File: src/rtl/logic_op_sequencer.sv
// Operand-side controller for a 4-bit logic unit: gathers X, Y and op select from a
// strobed nibble bus, waits a settle interval, then captures and holds the 8-bit result.
module logic_op_sequencer #(
    parameter int SETTLE_CYCLES = 2,
    parameter int COUNT_W       = 8
) (
    input  logic               i_clk,
    input  logic               i_rst,
    input  logic [3:0]         i_data_in,
    input  logic               i_data_strobe,
    input  logic               i_clear,
    input  logic [7:0]         i_result_in,
    output logic [3:0]         o_op_x,
    output logic [3:0]         o_op_y,
    output logic [1:0]         o_op_sel,
    output logic [7:0]         o_result_out,
    output logic               o_result_valid,
    output logic               o_busy,
    output logic [2:0]         o_stage,
    output logic [COUNT_W-1:0] o_op_count
);

    localparam int CNT_W = (SETTLE_CYCLES > 1) ? $clog2(SETTLE_CYCLES) : 1;
    localparam logic [CNT_W-1:0] SETTLE_LOAD = CNT_W'(SETTLE_CYCLES - 1);

    typedef enum logic [2:0] {
        ST_LOAD_X  = 3'd0,
        ST_LOAD_Y  = 3'd1,
        ST_LOAD_OP = 3'd2,
        ST_SETTLE  = 3'd3,
        ST_DONE    = 3'd4
    } state_t;

    state_t             r_state;
    logic [3:0]         r_op_x;
    logic [3:0]         r_op_y;
    logic [1:0]         r_op_sel;
    logic [7:0]         r_result;
    logic               r_valid;
    logic               r_busy;
    logic [CNT_W-1:0]   r_settle;
    logic [COUNT_W-1:0] r_op_count;

    always_ff @(posedge i_clk or posedge i_rst) begin
        if (i_rst) begin
            r_state    <= ST_LOAD_X;
            r_op_x     <= '0;
            r_op_y     <= '0;
            r_op_sel   <= '0;
            r_result   <= '0;
            r_valid    <= 1'b0;
            r_busy     <= 1'b0;
            r_settle   <= '0;
            r_op_count <= '0;
        end else if (i_clear) begin
            // Abort keeps the completed-operation tally; an interrupted settle never counts.
            r_state  <= ST_LOAD_X;
            r_op_x   <= '0;
            r_op_y   <= '0;
            r_op_sel <= '0;
            r_result <= '0;
            r_valid  <= 1'b0;
            r_busy   <= 1'b0;
            r_settle <= '0;
        end else begin
            case (r_state)
                ST_LOAD_X: begin
                    if (i_data_strobe) begin
                        r_op_x  <= i_data_in;
                        r_state <= ST_LOAD_Y;
                    end
                end
                ST_LOAD_Y: begin
                    if (i_data_strobe) begin
                        r_op_y  <= i_data_in;
                        r_state <= ST_LOAD_OP;
                    end
                end
                ST_LOAD_OP: begin
                    if (i_data_strobe) begin
                        r_op_sel <= i_data_in[1:0];
                        r_settle <= SETTLE_LOAD;
                        r_busy   <= 1'b1;
                        r_state  <= ST_SETTLE;
                    end
                end
                ST_SETTLE: begin
                    if (r_settle != '0) begin
                        r_settle <= r_settle - 1'b1;
                    end else begin
                        r_result   <= i_result_in;
                        r_valid    <= 1'b1;
                        r_op_count <= r_op_count + 1'b1;
                        r_busy     <= 1'b0;
                        r_state    <= ST_DONE;
                    end
                end
                ST_DONE: begin
                    // A strobe here is already the next X nibble, so restart without losing it.
                    if (i_data_strobe) begin
                        r_op_x  <= i_data_in;
                        r_valid <= 1'b0;
                        r_state <= ST_LOAD_Y;
                    end
                end
                default: begin
                    r_state <= ST_LOAD_X;
                    r_busy  <= 1'b0;
                end
            endcase
        end
    end

    assign o_op_x         = r_op_x;
    assign o_op_y         = r_op_y;
    assign o_op_sel       = r_op_sel;
    assign o_result_out   = r_result;
    assign o_result_valid = r_valid;
    assign o_busy         = r_busy;
    assign o_stage        = r_state;
    assign o_op_count     = r_op_count;

endmodule

File: config.mk
export PLATFORM = ihp-sg13g2
export DESIGN_NAME = logic_op_sequencer
export DESIGN_NICKNAME = d
export VERILOG_FILES = /design/src/rtl/logic_op_sequencer.sv
export SDC_FILE = /design/constraint.sdc
export NUM_CORES = 1
export LEC_CHECK = 0
export BUFFER_PORTS_ARGS = -buffer_cell sg13g2_buf_2
export CAP_MARGIN = 20
export CORE_UTILIZATION = 45
export CTS_BUF_LIST = sg13g2_buf_2 sg13g2_buf_4 sg13g2_buf_8
export CTS_CLUSTER_SIZE = 5
export DETAILED_ROUTE_END_ITERATION = 16
export PLACE_DENSITY = 0.73
export SLEW_MARGIN = 20
export SYNTH_ARGS = -nofsm -noshare
export SYNTH_HDL_FRONTEND = slang
export SYNTH_SLANG_ARGS = --single-unit
File: constraint.sdc
create_clock -name i_clk -period 2.1 [get_ports i_clk]
set_input_delay 0.105 -clock i_clk [delete_from_list [all_inputs] [get_ports i_clk]]
set_output_delay 0.105 -clock i_clk [all_outputs]
set_load 0.05 [all_outputs]
==> results of run 1 <==
## report_power, final
part	internal (mW)	switching, mW
clock network	0.156	0.134
logic	0.0739	0.150
registers	0.892	0.0320
total	1.12	0.317
## layer usage
layer,up-vias,global-route usage,wire length [um]
Metal5,-,0,0
Metal4,0,0,86
Metal3,18,0.0928,2140
Metal2,502,0.154,2600
Metal1,605,-,-
## how the worst max path moves through the flow
stage / start / to / slack (ns) / cells after the start
global route: o_stage[0] / o_result_out[3] / 0.89 / 6
detailed placement: o_stage[1] / o_result_out[3] / 0.99 / 6
floorplan: o_stage[0] / o_op_y[0] / 1.01 / 6
finish: o_stage[1] / o_result_out[0] / 0.98 / 6
global placement: o_stage[1] / o_result_out[4] / 1.01 / 6
CTS: o_stage[1] / o_result_out[3] / 0.98 / 6
## critical path, cell delays in order (launching register included)
cell and delay [ns]:
dfrbpq_1 0.20, buf_1 0.18, nor2b_2 0.23, a21oi_2 0.10
buf_1 0.15, a22oi_1 0.12, inv_1 0.04
## synth_stat cells
cell type / n
mux2_1: 5
nand4_1: 2
xor2_1: 4
dfrbpq_1: 32
a21oi_2: 1
a21oi_1: 11
a21o_1: 1
xnor2_1: 4
nor3_2: 1
a22oi_1: 9
nand2_1: 17
and4_1: 1
nand2b_2: 2
and3_1: 1
nand2b_1: 3
buf_1: 3
nor2b_1: 7
o21ai_1: 2
and2_1: 1
nor3_1: 3
inv_1: 11
or2_1: 2
nor4_2: 1
buf_2: 1
nor2_1: 3
buf_8: 2
a221oi_1: 1
nor2b_2: 3
nand3_1: 3
## layout make-up
type | count | area (um2)
Inverter | 11 | 59.9
Fill cell | 307 | 2280
Sequential cell | 32 | 1570
Multi-Input combinational cell | 88 | 936
Timing Repair Buffer | 58 | 504
Clock buffer | 9 | 131
## logic make-up (layout without fill, tap and decap cells)
kind of cell / Yosys count / in the layout / share of synthesized area
and+or+nand+nor: 50 / 50 / 0.179
DFF: 32 / 32 / 0.593
AOI/OAI and AO/OA: 25 / 25 / 0.0974
buffers and inverters: 17 / 78 / 0.0522
xor gates and xnor gates: 8 / 8 / 0.0440
muxes: 5 / 5 / 0.0343
## placed cells by master, fill, tap and decap left out, types with 4 or more instances in the layout
| master | n |
|---|---|
| a21oi_1 | 11 |
| a22oi_1 | 9 |
| buf_1 | 12 |
| buf_2 | 46 |
| buf_4 | 9 |
| dfrbpq_1 | 32 |
| inv_1 | 11 |
| mux2_1 | 5 |
| nand2_1 | 17 |
| nor2b_1 | 7 |
| xnor2_1 | 4 |
| xor2_1 | 4 |
## sequential cells by signal, indices dropped and copies added, names as in the netlist
register / count
o_busy: 1
o_op_count: 8
o_op_sel: 2
o_op_x: 4
o_op_y: 4
o_result_out: 8
o_result_valid: 1
o_stage: 3
r_settle: 1
## per-stage QoR
stage / instance area, um2 / instances / hold WS, ns
after global placement: 3070 / 189 / 0.272
after detailed placement: 3070 / 189 / 0.279
after floorplan: 2640 / 137 / 0.211
final: 3200 / 198 / 0.0576
after CTS: 3200 / 198 / 0.0505
after global routing: 3200 / 198 / 0.0424
==> key figures, run 1 <==
Place
  – Port Buffers: 46
  – RD Place Congestion: 0.530
  – Pre-CTS setup slack: 0.987 ns
  – Final HPWL DP: 3.83 mm

Synthesis
  – Top cells by area, synth: dfrbpq_1 (59%), nand2_1 (4.7%), a21oi_1 (3.8%)
  – Syn avg cell area: 19.3 um2
  – Post-synthesis cell area: 2640 um2
  – Cell taking the most area after synthesis: dfrbpq_1
  – Seq cells post-synth: 32
  – Synth warnings: 1
  – Synth top area share: 0.593
  – Synth cell types: 29
  – Syn nets: 153
  – Post-synthesis cell count: 137
  – Sequential-to-total area share from yosys stat: 0.593

Drt
  – Drt via density: 5.68
  – Via count: 1125
  – Iteration-0 DRC count of the detailed router: 104
  – Routed Antenna Nets: 0
  – Wirelength per Cell: 24.4 um
  – # DRC: 0
  – Routed WL: 4.82 mm
  – Drt pass-1 iters: 4

Setup path
  – FF-to-FF End: o_result_out[0]
  – Worst-path maximum fanout: 8
  – Setup slack, reg-to-reg: 0.98 ns
  – Crit end category: register
  – CP startpoint kind: register
  – Data arrival, critical path: 1.23 ns
  – Path depth of the worst reg2reg path: 6
  – WP data required: 2.21 ns
  – R2r startpoint: o_stage[1]
  – CP Class: reg2reg

Layout
  – NumNets Final: 216
  – Final core occ: 0.584
  – Antenna Diode Count: 0
  – Syn-to-layout area delta: 21.1%
  – Share of layout cells above drive strength 1: 0.318

Timing
  – Slew Viols, Final: 0
  – Max-fanout violation count: 0
  – Max-Slew Margin vs Limit: 0.902
  – Fmax: 889 MHz
  – Clock Skews: 0.00361 ns
  – Setup tns final: 0 ns
  – Hold Fails Final Rpt: 0
  – Final worst path period share: 0.536
  – Minimum clock period: 1.12 ns
  – Setup violators final: 0
  – RSZ-0062 raised after global routing: no
  – Worst Tran Pin Value: 0.246 ns
  – Setup slack after layout: 0.975 ns

Die
  – FP Rows: 19
  – Die area: 12500 um2
  – Starting density of the core: 0.482
  – Die Width: 112 um
  – Core area: 5480 um2
  – Tap Count: 0
  – Die height: 112 um
  – I/O Pins: 47

Clock tree
  – Postcts setup bufs: 0
  – Num CTS Buffers: 9
  – Clock tree buffer depth: 2
  – Clock latency at the later pin of the worst-skew pair: 0.22 ns
  – Post-cts sizing count: 0
  – Depth of the CTS H-tree: 3
  – TritonCTS clock tree: built
  – Hold buffers post-CTS: 0
  – Clk pin slew, worst setup/hold paths: 0.04 ns
  – Clk sink count: 32
  – Root Driver: buf_4

Run status
  – Status: complete, no violations

GRT
  – Largest net degree at the start of global routing: 9
  – GR Overflow Total: 0
  – First-pass GRT wire length: 7.70 mm
  – Gr usage total: 0.0599
  – Initial antenna violation count: 0
  – Vias in the first global route: 1212

Min path
  – HP Start: i_data_in[3]
  – Hold Path End: o_op_x[3]
  – Hold Crit Depth: 3
  – Worst hold path class: in2reg

Power and ir drop
  – Pleak: 158 nW
  – Power per cell area: 450 nW/um2
  – Power, Total: 1.44 mW
  – VDD IR max: 4.42 mV

Job
  – MaxCap Viol Count: 0
Power figures use the tool's default switching activity.
==> run 2: changes to the inputs <==
- clock period: 2.1 -> 1.15 ns (I/O delays scaled with it)
==> key figures, run 2 (synthesized netlist as in run 1, its figures left out) <==
Run status
  – Status: complete, no violations

Layout
  – Antenna Diode Count: 0 (unchanged)
  – Most common cell after layout, fill and taps aside: buf_2
  – Most frequent cells in the layout: buf_2 (47), dfrbpq_1 (32), nand2_1 (17)
  – Syn-to-layout area delta: 21.2% (about the same)
  – Share of layout cells above drive strength 1: 0.323 (+0.00505)
  – Fin cells: 198 (unchanged)
  – Design Area, Final: 3200 um2 (about the same)
  – Filler cells: 305 (-0.65%)
  – NumNets Final: 216 (unchanged)
  – Final core occ: 0.584 (about the same)

Setup path
  – CP peak stage delay: 0.27 ns (+0.04 ns)
  – Data arrival, critical path: 1.13 ns (-0.10 ns)
  – CP Class: reg2reg
  – Slowest CP cell: dfrbpq_1
  – WP data required: 1.25 ns (-0.96 ns)
  – CP startpoint kind: register
  – Crit end category: register
  – Cell Chain, Critical Path: nand2b_2 -> nor3_2 -> buf_1 -> a22oi_1 -> inv_1
  – Worst-path maximum fanout: 8 (unchanged)

Place
  – Placement Cell Area: 3070 um2 (about the same)
  – DP Cell Count: 189 (unchanged)
  – Final HPWL DP: 3.69 mm (-3.8%)
  – RD Place Congestion: 0.549 (+3.6%)
  – Port Buffers: 46 (unchanged)

Die
  – Core area: 5480 um2 (unchanged)
  – FP Rows: 19 (unchanged)
  – Die Width: 112 um (unchanged)
  – Starting density of the core: 0.482 (unchanged)
  – Die height: 112 um (unchanged)
  – Tap Count: 0 (unchanged)
  – Die area: 12500 um2 (unchanged)
  – I/O Pins: 47 (unchanged)

Timing
  – Worst Tran Pin Value: 0.238 ns (-0.00803 ns)
  – Setup tns final: 0 ns (unchanged)
  – Final worst path period share: 0.900 (+0.364)
  – RSZ-0062 raised after global routing: no
  – Clock Skews: 0.00287 ns (-0.000733 ns)
  – Minimum clock period: 1.03 ns (-0.0896 ns)
  – Fmax: 966 MHz (+8.7%)
  – Max-Slew Margin vs Limit: 0.905 (+0.00320)
  – Slew Viols, Final: 0 (unchanged)
  – Hold_ws: 0.0231 ns (-0.0346 ns)
  – Max-fanout violation count: 0 (unchanged)
  – Hold Fails Final Rpt: 0 (unchanged)
  – Setup violators final: 0 (unchanged)

Power and ir drop
  – P_sw: 570 uW (+80%)
  – Pleak: 157 nW (-0.71%)
  – Clk pwr share: 0.200 (-0.002)
  – Share of power burned in registers: 0.646 (+0.004)
  – VDD IR max: 12.0 mV (+170%)
  – P_int: 2.05 mW (+83%)
  – Gate power share: 0.154 (-0.002)
  – Sw frac: 0.218 (-0.00237)
  – Power per cell area: 819 nW/um2 (+82%)

Drt
  – Metal4 WL: 12 um (-86%)
  – Iteration-0 DRC count of the detailed router: 103 (-0.96%)
  – Routed WL: 4.69 mm (-2.7%)
  – Drt via density: 5.44 (-4.3%)
  – Metal3 wire len: 2.07 mm (-3.0%)
  – Drt pass-1 iters: 4 (unchanged)
  – Routed Antenna Nets: 0 (unchanged)
  – Via count: 1077 (-4.3%)
  – WL Metal2: 2.61 mm (+0.27%)
  – Wirelength per Cell: 23.7 um (-2.7%)
  – # DRC: 0 (unchanged)

Clock tree
  – Clock tree buffer depth: 2 (unchanged)
  – Clock latency at the later pin of the worst-skew pair: 0.22 ns (about the same)
  – Num CTS Buffers: 9 (unchanged)
  – Clk sink count: 32 (unchanged)
  – Clk pin slew, worst setup/hold paths: 0.04 ns (about the same)
  – TritonCTS clock tree: built
  – Post-cts sizing count: 0 (unchanged)
  – Depth of the CTS H-tree: 3 (unchanged)
  – Postcts setup bufs: 0 (unchanged)
  – Root Driver: buf_4
  – Hold buffers post-CTS: 0 (unchanged)

GRT
  – Vias in the first global route: 1192 (-1.7%)
  – First-pass GRT wire length: 7.67 mm (-0.36%)
  – Initial antenna violation count: 0 (unchanged)
  – Largest net degree at the start of global routing: 9 (unchanged)
  – GR Overflow Total: 0 (unchanged)
  – Gr usage total: 0.0590 (-0.000916)

Job
  – MaxCap Viol Count: 0 (unchanged)

Min path
  – Worst hold path class: in2reg
[run 2: cell count changes in the layout (fill, tap and decap cells not counted)]
cell | previous run | this run
buf_1 | 12 | 11
buf_2 | 46 | 47
[run 2: power groups by stage]
stage	logic, mW	clock network (mW)	registers, mW
after CTS	0.410	0.541	1.69
after global routing	0.439	0.586	1.70
after detailed placement	0.408	0	1.71
final	0.404	0.523	1.69
after floorplan	0.152	0	1.85
after global placement	0.405	0	1.71
[run 2: cell type report]
class | instances | area, um2 | share of cell area
Inverter | 11 | 59.9 | 0.0187
Clock buffer | 9 | 131 | 0.0408
Timing Repair Buffer | 58 | 506 | 0.158
Multi-Input combinational cell | 88 | 936 | 0.293
Sequential cell | 32 | 1570 | 0.490
[run 2: through the flow]
| stage | power [mW] | worst slack, ns |
|---|---|---|
| floorplan | 2.00 | 0.0645 |
| global placement | 2.11 | 0.142 |
| detailed placement | 2.12 | 0.118 |
| CTS | 2.65 | 0.106 |
| global route | 2.73 | 0.0118 |
| finish | 2.62 | 0.115 |
[run 2: routing by layer]
| layer | track usage | part of all wire |
|---|---|---|
| Metal4 | 0 | 0.0026 |
| Metal5 | 0 | 0 |
| Metal2 | 0.153 | 0.56 |
| Metal3 | 0.0905 | 0.44 |
[run 2: path summary, 6_finish.rpt]
path / depth (start not counted) / end / start / slack, ns
min in group asynchronous: 2 / o_result_out[7] / i_rst / 0.16
worst min register to register: 1 / o_op_count[7] / o_op_count[7] / 0.28
worst max register to register: 5 / o_result_out[1] / o_stage[0] / 0.12
max in group asynchronous: 4 / o_op_y[0] / i_rst / 0.67
worst min-delay path: 3 / o_op_x[2] / i_data_in[2] / 0.02
worst max-delay path: 5 / o_result_out[1] / o_stage[0] / 0.12
[run 2: critical path, delay by kind of cell (launching register included)]
| family | cells | cell delay, ns |
|---|---|---|
| flip-flops | 1 | 0.27 |
| AND/OR/NAND/NOR | 2 | 0.29 |
| AO/OA/AOI/OAI | 1 | 0.11 |
| buffers and inverters | 2 | 0.25 |
